<file path="src/rtl/updown_counter_if.sv">
// Control/status bundle for updown_counter: mode, preset, carry-in and ovf clear in; count, carry-out and ovf out.
// Latency: n/a (wires only); no backpressure.
interface updown_counter_if #(
    parameter int WIDTH = 8
);
    logic [1:0]       mode;
    logic [WIDTH-1:0] preset;
    logic             cin;
    logic             clr_ovf;
    logic [WIDTH-1:0] out;
    logic             cout;
    logic             ovf;

    modport master (
        output mode, preset, cin, clr_ovf,
        input  out, cout, ovf
    );

    modport slave (
        input  mode, preset, cin, clr_ovf,
        output out, cout, ovf
    );
endinterface

</file>
<file path="src/rtl/updown_counter.sv">
// Up/down modulo counter 0..MAXVAL with clamped load, cascade carry and sticky ovf; UPDOWN_COUNTER_SATURATE_EN saturates instead of wrapping.
// Latency: out/ovf registered (1 clk), cout combinational; no backpressure, cin is the only count enable.
module updown_counter #(
    parameter int               WIDTH  = 8,
    parameter logic [WIDTH-1:0] MAXVAL = {WIDTH{1'b1}}
) (
    input  logic clk,
    input  logic reset,
    updown_counter_if.slave bus
);
    localparam logic [1:0] MODE_HOLD = 2'b00;
    localparam logic [1:0] MODE_DOWN = 2'b01;
    localparam logic [1:0] MODE_UP   = 2'b10;
    localparam logic [1:0] MODE_LOAD = 2'b11;

    logic [WIDTH-1:0] cnt_q;
    logic [WIDTH-1:0] cnt_d;
    logic             ovf_q;
    logic             ovf_d;
    logic             at_max;
    logic             at_zero;
    logic             count_up;
    logic             count_down;
    logic             term_hit;

    // Anything above MAXVAL is treated as MAXVAL so a corrupted count still terminates.
    assign at_max     = (cnt_q >= MAXVAL);
    assign at_zero    = (cnt_q == '0);
    assign count_up   = bus.cin && (bus.mode == MODE_UP);
    assign count_down = bus.cin && (bus.mode == MODE_DOWN);
    assign term_hit   = (count_up && at_max) || (count_down && at_zero);

    always_comb begin
        cnt_d = cnt_q;
        case (bus.mode)
            MODE_LOAD: cnt_d = (bus.preset > MAXVAL) ? MAXVAL : bus.preset;
            MODE_UP: begin
                if (bus.cin) begin
`ifdef UPDOWN_COUNTER_SATURATE_EN
                    cnt_d = at_max ? MAXVAL : cnt_q + 1'b1;
`else
                    cnt_d = at_max ? '0 : cnt_q + 1'b1;
`endif
                end
            end
            MODE_DOWN: begin
                if (bus.cin) begin
`ifdef UPDOWN_COUNTER_SATURATE_EN
                    cnt_d = at_zero ? '0 : (at_max ? MAXVAL : cnt_q) - 1'b1;
`else
                    cnt_d = at_zero ? MAXVAL : (at_max ? MAXVAL : cnt_q) - 1'b1;
`endif
                end
            end
            MODE_HOLD: cnt_d = cnt_q;
            default:   cnt_d = cnt_q;
        endcase
    end

    // A terminal hit on the same edge as clr_ovf leaves ovf set.
    assign ovf_d = term_hit || (ovf_q && !bus.clr_ovf);

    always_ff @(posedge clk or posedge reset) begin
        if (reset) begin
            cnt_q <= '0;
            ovf_q <= 1'b0;
        end else begin
            cnt_q <= cnt_d;
            ovf_q <= ovf_d;
        end
    end

    assign bus.out  = cnt_q;
    assign bus.ovf  = ovf_q;
    assign bus.cout = term_hit;
endmodule

</file>
<file path="src/flat_wrapper.sv">
// flat-port wrapper written by rule: the top's interface ports become plain ports
module updown_counter_flat 
#(
    parameter int               WIDTH  = 8,
    parameter logic [WIDTH-1:0] MAXVAL = {WIDTH{1'b1}}
)
  (clk, reset, bus_mode, bus_preset, bus_cin, bus_clr_ovf, bus_out, bus_cout, bus_ovf);
  updown_counter_if #(.WIDTH(WIDTH)) bus_i ();
  input  logic clk;
  input  logic reset;
  input wire logic [$bits(bus_i.mode)-1:0] bus_mode;
  input wire logic [$bits(bus_i.preset)-1:0] bus_preset;
  input wire logic [$bits(bus_i.cin)-1:0] bus_cin;
  input wire logic [$bits(bus_i.clr_ovf)-1:0] bus_clr_ovf;
  output wire logic [$bits(bus_i.out)-1:0] bus_out;
  output wire logic [$bits(bus_i.cout)-1:0] bus_cout;
  output wire logic [$bits(bus_i.ovf)-1:0] bus_ovf;
  assign bus_i.mode = bus_mode;
  assign bus_i.preset = bus_preset;
  assign bus_i.cin = bus_cin;
  assign bus_i.clr_ovf = bus_clr_ovf;
  assign bus_out = bus_i.out;
  assign bus_cout = bus_i.cout;
  assign bus_ovf = bus_i.ovf;
  updown_counter #(.WIDTH(WIDTH), .MAXVAL(MAXVAL)) u_core (.clk(clk), .reset(reset), .bus(bus_i));
endmodule
</file>
<file path="config.mk">
export PLATFORM = asap7
export DESIGN_NAME = updown_counter_flat
export DESIGN_NICKNAME = d
export VERILOG_FILES = /design/src/rtl/updown_counter_if.sv /design/src/rtl/updown_counter.sv /design/src/flat_wrapper.sv
export SDC_FILE = /design/constraint.sdc
export NUM_CORES = 1
export LEC_CHECK = 0
export BUFFER_PORTS_ARGS = -buffer_cell BUFx2_ASAP7_75t_R
export CAP_MARGIN = 40
export CORE_UTILIZATION = 45
export CORNER = BC
export CTS_CLUSTER_SIZE = 8
export DETAILED_ROUTE_END_ITERATION = 7
export PLACE_DENSITY_LB_ADDON = 0.2
export SYNTH_ARGS = -nofsm -noshare
export SYNTH_HDL_FRONTEND = slang
export SYNTH_SLANG_ARGS = --single-unit
export TNS_END_PERCENT = 30
</file>
<file path="constraint.sdc">
# times in ps, capacitances in fF
create_clock -name clk -period 177 [get_ports clk]
set_input_delay 26.55 -clock clk [delete_from_list [all_inputs] [get_ports clk]]
set_output_delay 26.55 -clock clk [all_outputs]
set_load 0.5 [all_outputs]
</file>
<file path="asap7_excerpts/config.mk">
# From asap7/config.mk (excerpt)
# The design's config.mk overrides what is set with ?=.
export DONT_USE_CELLS          = *x1p*_ASAP7* *xp*_ASAP7*
export DONT_USE_CELLS          += SDF* ICG*
export MIN_ROUTING_LAYER       ?= M2
export MIN_CLK_ROUTING_LAYER   ?= M4
export MAX_ROUTING_LAYER       ?= M7
</file>
<file path="asap7_excerpts/tech.lef">
# From asap7/lef/asap7_tech_1x_201209.lef (excerpt)
LAYER M1
  TYPE ROUTING ;
  DIRECTION VERTICAL ;
  PITCH 0.036 ;
  WIDTH 0.018 ;
END M1
LAYER M2
  TYPE ROUTING ;
  DIRECTION HORIZONTAL ;
  WIDTH 0.018 ;
  PITCH 0.045 0.036 ;
END M2
LAYER M3
  TYPE ROUTING ;
  DIRECTION VERTICAL ;
  PITCH 0.036 ;
  WIDTH 0.018 ;
END M3
LAYER M4
  TYPE ROUTING ;
  DIRECTION HORIZONTAL ;
  PITCH 0.048 ;
  WIDTH 0.024 ;
END M4
LAYER M5
  TYPE ROUTING ;
  DIRECTION VERTICAL ;
  PITCH 0.048 ;
  WIDTH 0.024 ;
END M5
LAYER M6
  TYPE ROUTING ;
  DIRECTION HORIZONTAL ;
  PITCH 0.064 ;
  WIDTH 0.032 ;
END M6
LAYER M7
  TYPE ROUTING ;
  DIRECTION VERTICAL ;
  PITCH 0.064 ;
  WIDTH 0.032 ;
  TYPE ROUTING ;
  DIRECTION VERTICAL ;
END M7
# From asap7/lef/asap7sc7p5t_28_R_1x_220121a.lef (excerpt)
SITE asap7sc7p5t
  CLASS CORE ;
  SIZE 0.054 BY 0.270 ;
END asap7sc7p5t
</file>
<file path="asap7_excerpts/setRC.tcl">
# From asap7/setRC.tcl (excerpt)
# Resistance in kohm and capacitance in fF, per um of wire. Final timing uses extracted values instead.
set_layer_rc -layer M2 -resistance 4.62311E-02 -capacitance 1.84542E-01
set_layer_rc -layer M3 -resistance 3.63251E-02 -capacitance 1.53955E-01
set_layer_rc -layer M4 -resistance 2.03083E-02 -capacitance 1.89434E-01
set_layer_rc -layer M5 -resistance 1.93005E-02 -capacitance 1.71593E-01
set_layer_rc -layer M6 -resistance 1.18619E-02 -capacitance 1.76146E-01
set_layer_rc -layer M7 -resistance 1.25311E-02 -capacitance 1.47030E-01
set_wire_rc -signal -resistance 3.23151E-02 -capacitance 1.73323E-01
set_wire_rc -clock -resistance 5.13971E-02 -capacitance 1.44549E-01
</file>
<file path="asap7_excerpts/cells.lib">
/* An excerpt, not the whole library; the values are those that the flow read. It holds, for a
   selection of cell families, the type with the most instances after synthesis of run 1. It also
   covers part of the worst setup path after synthesis of run 1. Some of that path's arcs have their
   delay table, with only the index points near the path's slews and loads. Where several tables fit
   an arc's edges, the slowest sets its delay; tables that set no delay on this path are left out.
   The other tables are samples, cut to their first index points. All files have the units and
   conditions of the first. Everything else is left out. */
/* asap7/lib/NLDM/asap7sc7p5t_AO_RVT_FF_nldm_211120.lib.gz */
library (asap7sc7p5t_AO_RVT_FF_nldm_211120) {
  delay_model : table_lookup;
  capacitive_load_unit (1,ff);
  leakage_power_unit : "1pW";
  time_unit : "1ps";
  voltage_unit : "1V";
  input_threshold_pct_fall : 50;
  input_threshold_pct_rise : 50;
  nom_temperature : 0;
  nom_voltage : 0.77;
  output_threshold_pct_fall : 50;
  output_threshold_pct_rise : 50;
  slew_lower_threshold_pct_fall : 10;
  slew_lower_threshold_pct_rise : 10;
  slew_upper_threshold_pct_fall : 90;
  slew_upper_threshold_pct_rise : 90;
  operating_conditions (PVT_0P77V_0C) {
    process : 1;
    temperature : 0;
    voltage : 0.77;
  }
  lu_table_template (delay_template_7x7_x1) {
    variable_1 : input_net_transition;
    variable_2 : total_output_net_capacitance;
  }
  cell (AO21x1_ASAP7_75t_R) {
    area : 0.08748;
    leakage_power () {
      value : 82.0151;
    }
    pin (Y) {
      direction : output;
      function : "(A1 * A2) + (B)";
      max_capacitance : 46.08;
    }
    pin (A1) {
      direction : input;
      capacitance : 0.620008;
    }
    pin (A2) {
      direction : input;
      capacitance : 0.634173;
    }
    pin (B) {
      direction : input;
      capacitance : 0.634463;
    }
  }
  cell (AOI211x1_ASAP7_75t_R) {
    area : 0.17496;
    pin (Y) {
      direction : output;
      function : "(!A1 * !B * !C) + (!A2 * !B * !C)";
      max_capacitance : 46.08;
      timing () {
        related_pin : "C";
        timing_sense : negative_unate;
        timing_type : combinational;
        when : "(!A1 * A2 * !B)";
        cell_rise (delay_template_7x7_x1) {
          index_1 ("10, 20, 40");
          index_2 ("0.72, 1.44");
          values ( \
            "9.93695, 12.7942", \
            "12.3936, 15.6823", \
            "15.6179, 19.7792" \
          );
        }
      }
    }
    pin (A1) {
      direction : input;
      capacitance : 0.91577;
    }
    pin (A2) {
      direction : input;
      capacitance : 0.997;
    }
    pin (B) {
      direction : input;
      capacitance : 0.975073;
    }
    pin (C) {
      direction : input;
      capacitance : 1.05968;
    }
  }
}
/* asap7/lib/NLDM/asap7sc7p5t_INVBUF_RVT_FF_nldm_220122.lib.gz */
library (asap7sc7p5t_INVBUF_RVT_FF_nldm_211120) {
  lu_table_template (delay_template_7x7_x1) {
    variable_1 : input_net_transition;
    variable_2 : total_output_net_capacitance;
  }
  cell (BUFx4f_ASAP7_75t_R) {
    area : 0.11664;
    pin (Y) {
      direction : output;
      function : "A";
      max_capacitance : 184.32;
      timing () {
        related_pin : "A";
        timing_sense : positive_unate;
        timing_type : combinational;
        cell_fall (delay_template_7x7_x1) {
          index_1 ("20, 40");
          index_2 ("2.88, 5.76, 11.52, 23.04");
          values ( \
            "17.5658, 19.7144, 23.497, 30.4303", \
            "22.1217, 24.4244, 28.3201, 35.3996" \
          );
        }
      }
    }
    pin (A) {
      direction : input;
      capacitance : 1.08995;
    }
  }
  cell (INVx1_ASAP7_75t_R) {
    area : 0.04374;
    leakage_power () {
      value : 32.6162;
    }
    pin (Y) {
      direction : output;
      function : "!A";
      max_capacitance : 46.08;
    }
    pin (A) {
      direction : input;
      capacitance : 0.683716;
    }
  }
}
/* asap7/lib/NLDM/asap7sc7p5t_OA_RVT_FF_nldm_211120.lib.gz */
library (asap7sc7p5t_OA_RVT_FF_nldm_211120) {
  lu_table_template (delay_template_7x7_x1) {
    variable_1 : input_net_transition;
    variable_2 : total_output_net_capacitance;
  }
  cell (OA211x2_ASAP7_75t_R) {
    area : 0.11664;
    pin (Y) {
      direction : output;
      function : "(A1 * B * C) + (A2 * B * C)";
      max_capacitance : 92.16;
      timing () {
        related_pin : "C";
        timing_sense : positive_unate;
        timing_type : combinational;
        when : "(A1 * A2 * B)";
        cell_fall (delay_template_7x7_x1) {
          index_1 ("5, 10");
          index_2 ("1.44, 2.88, 5.76");
          values ( \
            "27.1437, 30.0481, 34.6625", \
            "28.6706, 31.5883, 36.2155" \
          );
        }
      }
    }
    pin (A1) {
      direction : input;
      capacitance : 0.541166;
    }
    pin (A2) {
      direction : input;
      capacitance : 0.570419;
    }
    pin (B) {
      direction : input;
      capacitance : 0.437017;
    }
    pin (C) {
      direction : input;
      capacitance : 0.447261;
    }
  }
  cell (OA21x2_ASAP7_75t_R) {
    area : 0.10206;
    pin (Y) {
      direction : output;
      function : "(A1 * B) + (A2 * B)";
      max_capacitance : 92.16;
      timing () {
        related_pin : "A2";
        timing_sense : positive_unate;
        timing_type : combinational;
        cell_fall (delay_template_7x7_x1) {
          index_1 ("20, 40");
          index_2 ("1.44, 2.88, 5.76");
          values ( \
            "21.2878, 23.7336, 27.8441", \
            "25.9783, 28.526, 32.736" \
          );
        }
      }
    }
    pin (A1) {
      direction : input;
      capacitance : 0.618357;
    }
    pin (A2) {
      direction : input;
      capacitance : 0.64849;
    }
    pin (B) {
      direction : input;
      capacitance : 0.636321;
    }
  }
}
/* asap7/lib/NLDM/asap7sc7p5t_SIMPLE_RVT_FF_nldm_211120.lib.gz */
library (asap7sc7p5t_SIMPLE_RVT_FF_nldm_250407) {
  lu_table_template (delay_template_7x7) {
    variable_1 : input_net_transition;
    variable_2 : total_output_net_capacitance;
  }
  cell (OR3x1_ASAP7_75t_R) {
    area : 0.08748;
    pin (Y) {
      direction : output;
      function : "(A) + (B) + (C)";
      max_capacitance : 46.08;
      timing () {
        related_pin : "B";
        timing_sense : positive_unate;
        timing_type : combinational;
        cell_fall (delay_template_7x7) {
          index_1 ("5, 10");
          index_2 ("0.72, 1.44");
          values ( \
            "19.2169, 21.7814", \
            "20.2748, 22.8326" \
          );
        }
      }
    }
    pin (A) {
      direction : input;
      capacitance : 0.653695;
    }
    pin (B) {
      direction : input;
      capacitance : 0.613187;
    }
    pin (C) {
      direction : input;
      capacitance : 0.646268;
    }
  }
  cell (OR5x1_ASAP7_75t_R) {
    area : 0.11664;
    pin (Y) {
      direction : output;
      function : "(A) + (B) + (C) + (D) + (E)";
      max_capacitance : 46.08;
      timing () {
        related_pin : "B";
        timing_sense : positive_unate;
        timing_type : combinational;
        cell_fall (delay_template_7x7) {
          index_1 ("10, 20");
          index_2 ("1.44, 2.88, 5.76");
          values ( \
            "31.7457, 36.8997, 45.3924", \
            "33.8186, 38.9584, 47.469" \
          );
        }
      }
    }
    pin (A) {
      direction : input;
      capacitance : 0.56734;
    }
    pin (B) {
      direction : input;
      capacitance : 0.522478;
    }
    pin (C) {
      direction : input;
      capacitance : 0.520474;
    }
    pin (D) {
      direction : input;
      capacitance : 0.52088;
    }
    pin (E) {
      direction : input;
      capacitance : 0.561649;
    }
  }
}
/* asap7/lib/NLDM/asap7sc7p5t_SEQ_RVT_FF_nldm_220123.lib */
library (asap7sc7p5t_SEQ_RVT_FF_nldm_220123) {
  lu_table_template (delay_template_7x7) {
    variable_1 : input_net_transition;
    variable_2 : total_output_net_capacitance;
  }
  power_lut_template (passive_power_template_7x1) {
    variable_1 : input_transition_time;
  }
  cell (DFFASRHQNx1_ASAP7_75t_R) {
    area : 0.37908;
    leakage_power () {
      value : 190.671;
    }
    pin (QN) {
      direction : output;
      function : "IQN";
      max_capacitance : 46.08;
      timing () {
        related_pin : "CLK";
        timing_sense : non_unate;
        timing_type : rising_edge;
        cell_fall (delay_template_7x7) {
          index_1 ("5, 10, 20");
          index_2 ("1.44, 2.88");
          values ( \
            "40.4407, 46.7566", \
            "41.9779, 48.2945", \
            "44.7739, 51.0991" \
          );
        }
      }
    }
    pin (CLK) {
      direction : input;
      capacitance : 0.503152;
      internal_power () {
        when : "(!D * !RESETN * !SETN * !QN)";
        rise_power (passive_power_template_7x1) {
          index_1 ("5, 10");
          values ( \
            "0.3345, 0.32966" \
          );
        }
      }
    }
    pin (D) {
      direction : input;
      capacitance : 0.623429;
    }
    pin (RESETN) {
      direction : input;
      capacitance : 0.802909;
    }
    pin (SETN) {
      direction : input;
      capacitance : 1.16446;
    }
    ff (IQN,IQNN) {
      clear : "!SETN";
      clocked_on : "CLK";
      next_state : "!D";
      preset : "!RESETN";
    }
  }
}
</file>
## After elaboration in Yosys (flattened, before gate mapping)

Index checks and enable logic that the tools add are counted.

| word-level totals | value |
|---|---|
| logic and storage cells | 28 |
| bits of input ports | 14 |
| bits in registers | 9 |

| operators by class | value |
|---|---|
| order comparisons | 1 |
| add/sub/neg operators | 2 |
| equality and inequality tests | 5 |
| multiplexer cells | 6 |
| bitwise logic cells | 1 |
| reductions and logical operators | 11 |

Operators with widths:

| operator | number |
|---|---|
| $mux 8 | 5 |
| $pmux 8 s3 | 1 |
| $add 8x1->8 const B | 1 |
| $ge 8x8->1 const B | 1 |
| $logic_not 8->1 | 1 |
| $sub 8x1->8 const B | 1 |
| $logic_and 1x1->1 | 5 |
| $eq 2x2->1 const B | 2 |
| $ne 2x2->1 const B | 2 |
| $reduce_and 3->1 | 1 |
| $eq 2x1->1 const B | 1 |
| $logic_not 2->1 | 1 |
| $logic_or 1x1->1 | 2 |
| $logic_not 1->1 | 1 |
| $not 1->1 | 1 |

## Depth between registers and ports, before layout

Gate-level depths: netlist of run 1.

| logic depth | value |
|---|---|
| word-level depth | 6 |
| gate-level depth with buffers | 6 |
| gate-level depth less buffers | 5 |

## Worst setup path before layout of run 1

No wires, ideal clock.

| path | value |
|---|---|
| path kind | reg-to-reg |
| from | reg u_core.cnt_q[1], in the netlist u_core.bus.out[1] |
| to | reg u_core.cnt_q[6], in the netlist u_core.bus.out[6] |
| arrival | 175.1 ps |
| required time | 161.7 ps |
| stages on the path, launching flop included | 7 |
| path buffers | 1 |
| setup slack | -13.3 ps |
| cell sequence | DFFASRHQNx1 > BUFx4f > OR5x1 > OA21x2 > OR3x1 > OA211x2 > AOI211x1 |

| between the ends | value |
|---|---|
| word-level cells in the longest chain between the ends | 6 |
| elaborated cells on any way between the ends | 10 |
| those cells by class | add/sub: 2; order compare: 1; mux: 6; reduce/logical: 1 |

Ends and longest elaborated chain:

| what | RTL line | text |
|---|---|---|
| start, declared | updown_counter.sv:16 | `logic [WIDTH-1:0] cnt_q;` |
| start signal, assigned | updown_counter.sv:68 | `cnt_q <= cnt_d;` |
| $ge 8x8->1 | updown_counter.sv:27 | `assign at_max = (cnt_q >= MAXVAL);` |
| $mux 8 | updown_counter.sv:51 | `cnt_d = at_zero ? MAXVAL : (at_max ? MAXVAL : cnt_q) - 1'b1;` |
| $sub 8x1->8 | updown_counter.sv:51 |  |
| $mux 8 | updown_counter.sv:51 |  |
| $mux 8 | updown_counter.sv:47 | `if (bus.cin) begin` |
| $pmux 8 s3 (*) | updown_counter.sv:35 | `case (bus.mode)` |

Mark *: on every way between the ends. The rest lies on a longest branch, timed or not. The select of a mux whose other input is x is not followed.
A chain may end at the register's enable or synchronous reset.

## Worst setup path in the final report of run 1

| path | value |
|---|---|
| from | reg u_core.cnt_q[2], in the netlist u_core.bus.out[2] |
| to | out bus_cout |

| between the ends | value |
|---|---|
| word-level cells in the longest chain between the ends | 3 |
| elaborated cells on any way between the ends | 5 |
| those cells by class | order compare: 1; reduce/logical: 4 |

Ends and longest elaborated chain:

| what | RTL line | text |
|---|---|---|
| $ge 8x8->1 or $logic_not 8->1 (tied branches) | updown_counter.sv:27, updown_counter.sv:28 |  |
| $logic_and 1x1->1 | updown_counter.sv:31 | `assign term_hit = (count_up && at_max) \|\| (count_down && at_zero);` |
| $logic_or 1x1->1 (*) | updown_counter.sv:31 |  |
| end, declared | flat_wrapper.sv:16 | `output wire logic [$bits(bus_i.cout)-1:0] bus_cout;` |

Mark *: on every way between the ends. The rest lies on a longest branch, timed or not.

## The excerpt's cells in the synthesized netlist of run 1

Instances and area:

| cell | number | area of all instances (um^2) |
|---|---|---|
| INVx1 | 18 | 0.787 |
| AO21x1 | 12 | 1.050 |
| DFFASRHQNx1 | 9 | 3.412 |
| OA211x2 | 5 | 0.583 |
| OA21x2 | 5 | 0.510 |
| OR3x1 | 5 | 0.437 |
| OR5x1 | 2 | 0.233 |
| AOI211x1 | 1 | 0.175 |
| BUFx4f | 1 | 0.117 |
| types not in the excerpt (21) | 61 | 6.357 |
| total | 119 | 13.661 |

## Cell delays on the worst setup path before layout of run 1

No wires, ideal clock.

| launch | value |
|---|---|
| path kind | reg-to-reg |
| launch clock arrival | 0.0 ps |

Arcs:

| cell | pins | edge in and out | input slew (ps) | load capacitance (fF) | cell delay (ps) |
|---|---|---|---|---|---|
| DFFASRHQNx1 | CLK to QN | rise to fall | 0.0 | 1.70 | 40.1 |
| BUFx4f | A to Y | fall to fall | 20.5 | 6.38 | 20.2 |
| OR5x1 | B to Y | fall to fall | 11.6 | 2.81 | 37.0 |
| OA21x2 | A2 to Y | fall to fall | 22.4 | 0.61 | 20.4 |
| OR3x1 | B to Y | fall to fall | 6.3 | 0.87 | 20.0 |
| OA211x2 | C to Y | fall to fall | 9.3 | 1.06 | 27.7 |
| AOI211x1 | C to Y | fall to rise | 10.3 | 0.62 | 9.6 |

| end of the path | value |
|---|---|
| arrival | 175.1 ps |
| required time | 161.7 ps |
| setup slack | -13.3 ps |

==> results, run 1 <==
- For this run, the slowest stage of the critical path takes approximately 52 ps.
- The insertion delay to the later sink of the worst-skew pair is between 20 and 30 ps.
- The total inserted antenna cells is 0.
- Counting tap cells, the placed design contains a total of 199 instances.
- Before antenna repair, the detailed router went through 2 iterations.
- Of the total power, the share spent switching nets is 0.380.
- The first-pass GRT wire length is 566 µm.
- Together, buffers and inverters on the worst path number 1.
- The clock transition at the registers of the reported paths is 13 ps.
- The share of the Yosys chip area taken by registers is 0.250.
- STA puts the critical path data required time at around 150 ps.
- The kind of end point of the critical path is an output pin.
- After clock tree synthesis, the flow added hold-fix buffers numbering 0.
- For this design, the sink count on the clock tree is 9.
- The cell accounting for the most synthesized area is DFFASRHQNx1.
- The min-delay analysis places its worst path in the category primary input to asynchronous set/reset pin.
- In the global route stage, M2 resource usage came out at 0.170.
- The die height is 7.51 µm.
- The synthesized netlist occupies a cell area of 13.7 µm².
- The floorplan has 20 rows.
- Measured in cells, the most critical reg-to-reg path has a length of 6.
- The total die area is 56.4 µm².
- Timing would allow up to 4.94 GHz.
- In this run the tool buffered the top-level ports with 23 buffer cells.
- The critical path is of the register to output pin type.
- Internal power comes to 0.261 mW.
- 24 I/O pins were placed.
- For this run, the number of Yosys warnings is 1.
- The most prevalent standard cell on the critical path is OR5x1.
- The core outline area is between 20 and 30 µm².
- The detailed placer's ending HPWL is ~260 µm.
- For this run, the share of the core covered by cells in the final layout is 0.641.
- At the worst endpoint, the arrival time is 176 ps.
- Measured against its own limit, the worst slew margin works out to 0.827.
- The worst setup path is launched from a register.
- The clock passes through at most 2 buffers.
- The placer's final routability congestion estimate is 0.494.
- The count of antenna-violating nets left after detailed routing is 0.
- The gate count of the mapped netlist is 119.
- The mean area per synthesized cell is 0.115 µm².
- The critical path runs through a total of 4 cells.
- After the flow finishes, the layout carries non-filler instances totaling ~210.
- The worst-case IR drop observed on VDD is approximately 14000 µV.
- The count of max-cap constraint violations is 0.
- After synthesis, the cell types taking the most area are DFFASRHQNx1, AO21x1, AND2x2.
- After the last flow step, the layout net total stands at 186.
- The number of failing setup endpoints in the final timing report is 6.
- Broken down by cell family, the worst path's largest delay share belongs to simple AND/OR/NAND/NOR gates.
- The number of global-route vias before repair is 1271.
- In this run the static leakage power is 10.9 nW.
- The final critical-path share of the clock period is 1.14.
- Dividing the detail-routed wire length by the instance count gives 1.55 µm.
- The run finished, with violations left.
- The global route total overflow is 0.
- For this design the total switching power over the nets is 0.160 mW.
- After the first detailed-routing iteration, the DRC count stood at 31.
- For this design, the slowest cell found on the critical path is DFFASRHQNx1.
- The effective utilization at floorplan is 0.464.
- The worst-case setup margin in the final layout is -25.4 ps.
- The minimum setup slack among reg-to-reg paths is -18 ps.
- The root buffer cell chosen for the clock tree is BUFx2.
- After routing the design area is 18.9 µm².
- The unique cell type count in the Yosys netlist is 30.
- The number of hold violations in the final report was 0.
- The worst register-to-register path ends at u_core.bus.out[6].
- The part of the power in combinational logic is 0.614.
- The relative contribution of sequential cells to total power is 0.253.
- The die width is 7.51 µm.
- The share of total power in the clock network is 0.133.
- The share of final-layout standard cells stronger than drive strength 1 is 0.480.
- The busiest layer in global routing is M2.
- The number of max-slew violations in the final report is 0.
- Clock skew on the completed layout was measured at between 1.5 and 2 ps.
- Counting the buffers created by CTS gives 3.
- The final route contains 1314 vias.
- The final reports fail on setup timing.
- The top-area cell type share of the netlist area is 0.250.
- In the global route stage, M3 resource usage came out at 0.153.
- Walking the worst path, the cells encountered are OR5x1 > OR5x1 > AOI21x1 > BUFx3.
- The launching point of the worst reg2reg path is u_core.bus.out[2].
- The total global routing track utilization is 0.0750.
- The power per unit of standard cell area is 22300 mW/mm².
- Setup repair after global routing could not meet its margin everywhere.
- The CTS tree is built.
- Of all nets on the critical path, the largest fanout is 4.
- The number of vias per cell after detailed routing is around 6.2.
- From synthesis to final layout, the design area changed by 38.2%.
- At the pin with the least slew margin, the transition time is 55.3 ps.
- CTS built an H-tree with a depth of 1.
- Once placement finished, the instance area stood at 17.6 µm².
- The pin count of the biggest net entering global routing is 13.
- The register bit count reported by yosys is 9.
- The M4 track demand over resource in global routing is 0.0138.
- After detailed routing, the number of remaining DRC violations is 0.
- The worst path in the final design needs a cycle of 202 ps, including I/O delays and setup.
- Summed over all layers, the routed wires come to ~330 µm.
synth_stat cells:
cell	number
OA21x2	5
NAND2x1	6
BUFx2	5
AND4x1	1
XNOR2x2	2
TIEHIx1	1
AOI21x1	3
OR5x1	2
INVx1	18
OA33x2	1
OA22x2	1
AO21x1	12
BUFx6f	2
MAJx2	1
AOI22x1	2
XOR2x2	1
NOR2x1	7
DFFASRHQNx1	9
OAI21x1	3
AND3x1	4
AO32x1	2
BUFx3	2
OR4x1	3
AND2x2	9
AOI211x1	1
OA211x2	5
AO221x1	3
AND5x1	2
OR3x1	5
BUFx4f	1
kinds of logic after synthesis:
logic type / synth area share
AO/OA/AOI/OAI: 0.313
XOR/XNOR: 0.0352
AND/OR/NAND/NOR: 0.263
buffers and inverters: 0.127
adder cells (fa/ha/maj): 0.00961
other: 0.00320
flip-flops: 0.250
power groups by stage:
stage | registers, mW | logic, mW | clock network, mW
6_report | 0.107 | 0.259 | 0.0561
5_1_grt | 0.108 | 0.269 | 0.0583
4_1_cts | 0.106 | 0.258 | 0.0567
3_5_place_dp | 0.111 | 0.228 | 0
3_3_place_gp | 0.111 | 0.226 | 0
2_1_floorplan | 0.101 | 0.184 | 0
area by class of cell:
type,instances,area [µm²]
Clock buffer,4,0.292
Tap cell,40,1.17
Sequential cell,9,3.41
Fill cell,181,10.6
Multi-Input combinational cell,81,8.76
Timing Repair Buffer,50,4.05
Inverter,18,0.802
Tie cell,9,0.394
state kept, by name, summed over array words and instances (netlist names):
signal / flops
u_core.bus.ovf: 1
u_core.bus.out: 8
per-layer routing:
layer	wire length (µm)	vias to the layer above
M4	26	9
M5	11	0
M3	158	82
M1	-	512
M2	129	711
M7	0	-
M6	0	0
worst max-delay path by stage:
stage,startpoint,to,slack [ps]
after global routing,u_core.bus.out[2],bus_cout,-30
after floorplan,u_core.bus.out[3],u_core.bus.out[6],-9
final,u_core.bus.out[2],bus_cout,-25
after detailed placement,u_core.bus.out[3],u_core.bus.out[6],-10
after global placement,u_core.bus.out[4],u_core.bus.out[7],-9
after CTS,u_core.bus.out[2],bus_cout,-22
through the flow:
step                total power [mW]  setup WS [ps]  hold WS [ps]  TNS (ps)
floorplan                      0.285          -9.38          23.7     -14.0
global placement               0.337          -8.82          38.4     -28.7
detailed placement             0.339          -10.2          38.4     -41.2
CTS                            0.421          -21.6          8.57     -69.6
global route                   0.436          -29.7          9.46      -104
finish                         0.422          -25.4          8.26     -83.8
cell usage in the layout (no fill, tap or decap), drive strengths merged:
cell,instances
BUF,54
INV,18
AO21,12
DFFASRHQN,9
TIEHI,9
AND2,9
NOR2,7
NAND2,6
OA211,5
OA21,5
OR3,5
AND3,4
OR4,3
OAI21,3
AO221,3
AOI21,3
AO32,2
AOI22,2
XNOR2,2
OR5,2
AND5,2
MAJ,1
XOR2,1
OA33,1
OA22,1
AOI211,1
AND4,1
timing repair:
action / in CTS / in global routing
pin swaps: 10 / 0
resized for setup: 5 / 0
setup endpoints to repair: 5 / 6
setup buffers: 8 / 0
Power figures use the tool's default switching activity.
==> run 2, diff against run 1 <==
==> constraint.sdc (replaced) <==
# times in ps, capacitances in fF
create_clock -name clk -period 235 [get_ports clk]
set_input_delay 35.25 -clock clk [delete_from_list [all_inputs] [get_ports clk]]
set_output_delay 35.25 -clock clk [all_outputs]
set_load 0.5 [all_outputs]
==> run 2 against run 1 <==
The flow now finishes without violations. Clock skew fell by 0.27 ps. Non-clock buffer count is 21 lower. Final area is 11% lower. Wire length decreased by 13%. Largest cell class unchanged. Highest routed layer unchanged.
==> results, run 2 (synthesis results as in run 1) <==
- The number of max-slew violations in the final report is 0 (unchanged).
- The total wire length after detailed routing is 285 µm (-13%).
- The worst slew margin relative to its limit is 0.762 (-0.0652).
- The die width came to 7.51 µm (unchanged).
- The relative contribution of sequential cells to total power came to 0.308 (+0.055).
- The total power came to 0.280 mW (-34%).
- The launching point of the worst reg2reg path is u_core.bus.out[4].
- The top cell types in the final layout, fill and taps aside, are BUFx2, INVx1, AO21x1.
- The worst setup path is captured at an output pin.
- The count of max-cap constraint violations is 0 (unchanged).
- The effective utilization at floorplan is 0.464 (unchanged).
- The sum of negative setup slack is 0 ps (+83.8 ps).
- The total inserted antenna cells came to 0 (unchanged).
- The depth of the worst register-to-register path came to 5 (-1).
- The placer's final routability congestion estimate is 0.467 (-5.4%).
- For this design, the slowest cell found on the critical path is DFFASRHQNx1.
- The number of hold violations in the final report was 0 (unchanged).
- TritonCTS built the clock tree.
- The M4 layer wire length in the routed design is 34 µm (+31%).
- The deepest clock path buffer count is 2 (unchanged).
- The kind of launch point of the worst setup path is a register.
- The number of vias in the routed layout is 1163 (-11%).
- The total die area was 56.4 µm² (unchanged).
- The shortest clock period the worst path allows after layout is 220 ps.
- The library cell used most frequently in the layout, excluding fill and tap cells, is BUFx2.
- The min-delay analysis places its worst path in the category primary input to asynchronous set/reset pin.
- The largest stage delay on the critical path is 48 ps (-3 ps).
- Setup repair after global routing left no endpoint under its margin.
- The number of buffers added to fix hold violations after cts was 0 (unchanged).
- The post-synthesis to final-layout area growth is 22.4%.
- The critical path data required time is 200 ps (+49 ps).
- The number of global-route vias before repair is 1116 (-12%).
- The cell class contributing the biggest share of worst-path delay is simple AND/OR/NAND/NOR gates.
- The core outline area came to 29.5 µm² (unchanged).
- The first-pass GRT wire length is 489 µm (-14%).
- The peak clock frequency supported by timing is 4.54 GHz.
- Traced cell by cell, the critical path runs through OR5x1 > OR5x1 > AOI21x1 > BUFx2.
- The average wire length per cell after detail routing is 1.50 µm (-2.9%).
- The number of vias per cell after detailed routing came to 6.12 (-1.7%).
- The M3 wire length is 137 µm (-13%).
- The clock net sink count is 9 (unchanged).
- The part of the power in combinational logic was 0.540 (-0.074).
- The number of failing setup endpoints in the final timing report is 0 (-6).
- The worst clock skew was 1.25 ps (-0.268 ps).
- The number of buffers added on ports is 23 (unchanged).
- The insertion delay to the later sink of the worst-skew pair is 28 ps (about the same).
- Counting stages on the worst path, the most repeated cell is OR5x1.
- The number of rows created at floorplan came to 20 (unchanged).
- The die height was 7.51 µm (unchanged).
- The number of top-level pins is 24 (unchanged).
- The clock tree root driver cell is BUFx2.
- The post-cts sizing count is 0 (-5).
- The number of instances in the placed design is 184 (-7.5%).
- The number of DRC markers after the initial detailed-route iteration came to 39 (+26%).
- The endpoint of the most critical register-to-register path is u_core.bus.out[6].
- The power per unit of standard cell area is 16700 mW/mm² (-25%).
- The net switching fraction of the power is 0.394 (+0.0139).
- The detailed placer's ending HPWL came to 233 µm (-8.9%).
- The final routed DRC violation total is 0 (unchanged).
- The number of buffer and inverter stages on the critical path is 1 (unchanged).
- The power dissipated by switching net loads came to 0.110 mW (-31%).
- The deepest level of the CTS H-tree came to 1 (unchanged).
- The count of antenna-violating nets left after detailed routing is 0 (unchanged).
- The highest net fanout along the worst path is 4 (unchanged).
- The cell internal power dissipation came to 0.170 mW (-35%).
- The iteration count of the initial detailed-routing pass came to 4 (+2).
- By startpoint and endpoint, the worst setup path is classified as register to output pin.
- The maximum ir drop on the vdd rail is 8580 µV (-37%).
- The share of total power in the clock network came to 0.153 (+0.020).
- The clock transition at the registers of the reported paths was 13 ps (about the same).
- The number of buffers created by CTS is 3 (unchanged).
- Dividing the final minimum period by the clock period gives 0.938.
- The total global routing track utilization was 0.0657 (-0.00936).
- The pin count of the biggest net entering global routing is 15 (+2).
- The data arrival at the endpoint of the critical path is 185 ps (+9 ps).
- The number of nets at the end of the flow is 165 (-11%).
- The global route total overflow is 0 (unchanged).
- The minimum setup slack among reg-to-reg paths is 46 ps (+64 ps).
- The M2 routed wirelength after detailed routing is 103 µm (-20%).
- The flip-flop count of the largest register after layout is 8 (unchanged).
- The transition time of the tightest slew-check pin is 76.1 ps (+20.9 ps).
- The flow ran to the end, and the final reports show no timing, DRC or antenna violations.
- The share of final-layout standard cells stronger than drive strength 1 is 0.387 (-0.0929).
- The final instance count without filler cells is 190 (-10%).
- The total leakage power was 8.87 nW (-18%).
==> run 2: routing by layer <==
metal | up-vias | global-route usage | part of all wire
M7 | - | 0 | 0
M6 | 0 | 0 | 0
M5 | 0 | 0.0274 | 0.039
M4 | 12 | 0.0210 | 0.12
M3 | 76 | 0.121 | 0.48
M2 | 605 | 0.152 | 0.36
M1 | 470 | - | -
==> run 2: how the worst max path moves through the flow <==
stage	from	to	slack, ps	cells past startpoint
floorplan	u_core.bus.out[1]	u_core.bus.out[6]	45	6
global placement	u_core.bus.out[3]	u_core.bus.out[6]	34	5
detailed placement	u_core.bus.out[3]	bus_cout	32	4
CTS	u_core.bus.out[4]	bus_cout	4	4
global route	u_core.bus.out[4]	bus_cout	9	4
finish	u_core.bus.out[4]	bus_cout	15	4
==> run 2: area by class of cell <==
class,count,area [µm²]
multi-input cells,81,8.47
repair buffers,29,2.20
tie cells,9,0.394
flip-flops and latches,9,3.41
clock buffers,4,0.292
fillers,179,12.7
inverters,18,0.787
well taps,40,1.17
==> run 2: power by group through the flow <==
stage	sequential, mW	combinational [mW]	clock (mW)
after global routing	0.0871	0.158	0.0448
after detailed placement	0.0909	0.142	0
final	0.0860	0.151	0.0428
after floorplan	0.0758	0.139	0
after CTS	0.0872	0.148	0.0428
after global placement	0.0905	0.142	0
==> run 2: per-stage QoR <==
step | hold slack [ps] | util | cell area (µm²) | setup WS [ps]
after floorplan | 32.4 | - | 14.0 | 44.7
after CTS | 17.3 | 0.565 | 16.6 | 4.00
final | 16.8 | 0.568 | 16.7 | 14.7
after detailed placement | 47.2 | 0.552 | 16.3 | 32.0
after global placement | 47.0 | 0.552 | 16.3 | 34.5
after global routing | 17.9 | 0.568 | 16.7 | 8.64
==> run 2: repair_timing <==
item                                    CTS  global route
pin swaps                                 0             0
setup buffers                             1             1
hold endpoints to repair                  0             0
endpoints found under the setup margin    1             1
==> run 3, diff against run 2 <==
--- a/config.mk
+++ b/config.mk
@@ -5,8 +5,10 @@
 export SDC_FILE = /design/constraint.sdc
 export NUM_CORES = 1
 export LEC_CHECK = 0
+export ABC_AREA = 1
 export BUFFER_PORTS_ARGS = -buffer_cell BUFx2_ASAP7_75t_R
 export CAP_MARGIN = 40
+export CORE_MARGIN = 1.5
 export CORE_UTILIZATION = 45
 export CORNER = BC
 export CTS_CLUSTER_SIZE = 8
==> run 3 against run 2 <==
Die area up 35%. Register-to-register slack better by 20 ps. Critical path type unchanged. Worst hold slack gained 0.65 ps. Final area increased by 7.2%. Count of clock-buffer cells in the layout stayed put. Global-route usage is 1.6 points lower. Combinational power rose by 11%.
==> results, run 3 <==
- After synthesis, the largest family of logic cells by area is simple AND/OR/NAND/NOR gates.
- The CTS tree is built.
- The total die area is 75.9 µm² (+35%).
- Leaving out fill and tap cells, the most frequent cell in the layout is BUFx2.
- The power dissipated by switching net loads was 0.138 mW (+25%).
- The cell area after synthesis was 14.7 µm² (+7.5%).
- The worst setup path is captured at an output pin.
- The number of nets at the end of the flow is 177 (+7.3%).
- The cell internal power dissipation is 0.157 mW (-7.6%).
- The final critical-path share of the clock period is 0.954 (+0.0168).
- The core outline area is 30.6 µm² (+4.0%).
- The cell accounting for the most synthesized area is DFFASRHQNx1.
- The M3 wire length is 131 µm (-4.4%).
- The worst slew margin relative to its limit is 0.807 (+0.0451).
- The register bit count reported by yosys was 9 (unchanged).
- The total wire length after detailed routing came to 287 µm (+0.70%).
- The data arrival at the endpoint of the critical path came to 189 ps (+4 ps).
- The synthesized-area fraction occupied by ao, oa, aoi and oai cells is 0.283 (-0.0297).
- The first-pass GRT wire length came to 492 µm (+0.61%).
- The share of final-layout standard cells stronger than drive strength 1 is 0.321 (-0.0657).
- The number of max-slew violations in the final report was 0 (unchanged).
- The average wire length per cell after detail routing came to 1.42 µm (-5.3%).
- The cell class contributing the biggest share of worst-path delay is simple AND/OR/NAND/NOR gates.
- The power per unit of standard cell area is 16500 mW/mm² (-1.7%).
- The kind of launch point of the worst setup path is a register.
- The highest net fanout along the worst path came to 5 (+1).
- The total inserted antenna cells is 0 (unchanged).
- The share of synthesized cell area in full adder, half adder and majority cells was 0.00894 (-0.000668).
- The number of top-level pins is 24 (unchanged).
- The post-synthesis to final-layout area growth is 22.1%.
- The insertion delay to the later sink of the worst-skew pair was 29 ps (about the same).
- The transition time of the tightest slew-check pin is 61.7 ps (-14.4 ps).
- The tightest min-delay check is of the primary input to asynchronous set/reset pin type.
- The proportion of register bits with asynchronous set or reset after synthesis came to 1.00 (unchanged).
- Leaving out fill and tap cells, the most frequent cells in the layout are BUFx2, INVx1, NAND2x1, NOR2x1, AOI21x1.
- The number of vias per cell after detailed routing is 5.47 (-11%).
- The clock tree root driver cell is BUFx2.
- By area the synthesized netlist is led by DFFASRHQNx1, AOI21x1, NAND2x1.
- The top-area cell type share of the netlist area is 0.232 (-0.0174).
- The total number of yosys warnings was 1 (unchanged).
- The sum of negative setup slack is 0 ps (unchanged).
- The most used flip-flop cell after synthesis is DFFASRHQNx1.
- The number of rows created at floorplan was 20 (unchanged).
- The die height is 8.71 µm (+16%).
- The peak clock frequency supported by timing came to 4.46 GHz (-1.8%).
- The critical path is of the register to output pin type.
- The number of failing setup endpoints in the final timing report was 0 (unchanged).
- The total global routing track utilization is 0.0495 (-0.0162).
- The critical path data required time is 200 ps (about the same).
- The number of hold violations in the final report was 0 (unchanged).
- The clock transition at the registers of the reported paths is 14 ps (about the same).
- The placer's final routability congestion estimate came to 0.486 (+4.1%).
- The clock net sink count is 9 (unchanged).
- The post-cts sizing count is 0 (unchanged).
- The number of global-route vias before repair is 1040 (-6.8%).
- The area share of and/or/nand/nor cells after synthesis came to 0.338 (+0.0751).
- The post-synthesis xor/xnor area fraction came to 0.0109 (-0.0243).
- The final instance count without filler cells is 202 (+6.3%).
- The M4 layer wire length in the routed design is 23 µm (-32%).
- The mean area per synthesized cell came to 0.115 µm² (about the same).
- The number of vias in the routed layout is 1105 (-5.0%).
- The number of instances in the placed design came to 196 (+6.5%).
- The total leakage power came to 8.81 nW (-0.67%).
- The unique cell type count in the Yosys netlist is 27 (-10%).
- The flip-flop count of the largest register after layout is 8 (unchanged).
- The maximum ir drop on the vdd rail is 7670 µV (-11%).
- The deepest level of the CTS H-tree is 1 (unchanged).
- The gate count of the mapped netlist is 128 (+7.6%).
- The pin count of the biggest net entering global routing is 16 (+1).
- Counting instances in the post-synthesis netlist gives the leading cell types as INVx1, AOI21x1, NAND2x1, NOR2x1, OAI21x1.
- The worst clock skew is 1.27 ps (+0.0243 ps).
- The count of max-cap constraint violations is 0 (unchanged).
- The net switching fraction of the power is 0.469 (+0.0750).
- The global route total overflow is 0 (unchanged).
- The share of total power in the clock network is 0.152 (about the same).
- The most common cell in the synthesized netlist is INVx1.
- The detailed placer's ending HPWL is 241 µm (+3.5%).
- The shortest clock period the worst path allows after layout is 224 ps (+3.95 ps).
- The largest stage delay on the critical path is 57 ps (+8 ps).
- The iteration count of the initial detailed-routing pass is 2 (-2).
- The die width was 8.71 µm (+16%).
- The part of the power in combinational logic is 0.567 (+0.027).
- The effective utilization at floorplan is 0.480 (+0.0157).
- The number of buffers created by CTS is 3 (unchanged).
- Walking the worst path, the cells encountered are NAND2x2 > NOR2x2 > NAND2x2 > NOR2x2 > NAND3x1 > AOI21x1 > BUFx2.
- The count of antenna-violating nets left after detailed routing is 0 (unchanged).
- The number of buffers added on ports is 23 (unchanged).
- The deepest clock path buffer count is 2 (unchanged).
- The final routed DRC violation total is 0 (unchanged).
- The number of DRC markers after the initial detailed-route iteration was 9 (-77%).
- The sequential element share of the synthesized area was 0.232 (-0.0174).
- The relative contribution of sequential cells to total power is 0.281 (-0.027).
- The number of buffers added to fix hold violations after cts was 0 (unchanged).
- Setup repair after global routing left no endpoint under its margin.
- The number of buffer and inverter stages on the critical path is 1 (unchanged).
- The flow ran to the end, and the final reports show no timing, DRC or antenna violations.
- The critical-path cell with the highest stage delay is DFFASRHQNx1.
- The M2 routed wirelength after detailed routing is 116 µm (+13%).
## run 3: changes by cell type after synthesis, sizes merged, moves of 3 or more
cell | previous run | this run
NOR2 | 7 | 19
AND2 | 9 | 1
AOI21 | 3 | 15
BUF | 10 | 6
INV | 18 | 24
AO21 | 12 | 6
OAI21 | 3 | 11
OA211 | 5 | 0
NAND2 | 6 | 18
OR3 | 5 | 0
AO221 | 3 | 0
## run 3: cell type report
type	instances	area (µm²)
clock buffers	4	0.292
fillers	175	12.7
inverters	24	1.15
multi-input cells	88	9.40
flip-flops and latches	9	3.41
well taps	40	1.17
tie cells	9	0.394
repair buffers	28	2.11
## run 3: power by group through the flow
stage / registers (mW) / clock network [mW] / logic (mW)
after floorplan: 0.0831 / 0 / 0.137
after global placement: 0.0864 / 0 / 0.160
after detailed placement: 0.0869 / 0 / 0.161
after CTS: 0.0838 / 0.0451 / 0.166
after global routing: 0.0838 / 0.0483 / 0.177
final: 0.0828 / 0.0449 / 0.167
## run 3: layer usage
metal | track usage | share of wire
M6 | 0 | 0
M2 | 0.105 | 0.40
M7 | 0 | 0
M4 | 0.0202 | 0.080
M3 | 0.0915 | 0.46
M5 | 0.0254 | 0.056
## run 3: what timing repair did
action	CTS	global route
setup endpoints to repair	1	1
gates cloned	0	0
setup buffers	1	1
## run 3: path summary, 6_finish.rpt
check / from / endpoint / slack, ps / depth (start not counted)
setup / recovery: u_core.bus.out[1] / bus_cout / 11 / 7
hold / removal: reset / u_core.bus.out[2] / 17 / 2
setup reg to reg: u_core.bus.out[1] / u_core.bus.out[5] / 66 / 6
hold reg to reg: u_core.bus.out[1] / u_core.bus.out[1] / 49 / 1
max in group asynchronous: reset / u_core.bus.out[6] / 207 / 2
min in group clk: bus_clr_ovf / u_core.bus.ovf / 23 / 3
## run 3: kinds of logic after synthesis
| logic type | Yosys count |
|---|---|
| buf+inv | 30 |
| simple gates | 49 |
| compound gates | 37 |
| other cells | 1 |
| flops | 9 |
| xor+xnor | 1 |
| fa+ha+maj | 1 |
## run 3: through the flow
stage	power [mW]	worst slack (ps)	instance area (µm²)	hold WS [ps]	util
floorplan	0.220	54.7	15.0	32.4	-
global placement	0.247	35.3	17.5	49.2	0.570
detailed placement	0.248	33.8	17.5	49.8	0.570
CTS	0.295	3.34	17.8	18.3	0.583
global route	0.309	3.31	17.9	17.8	0.586
finish	0.295	10.7	17.9	17.4	0.586
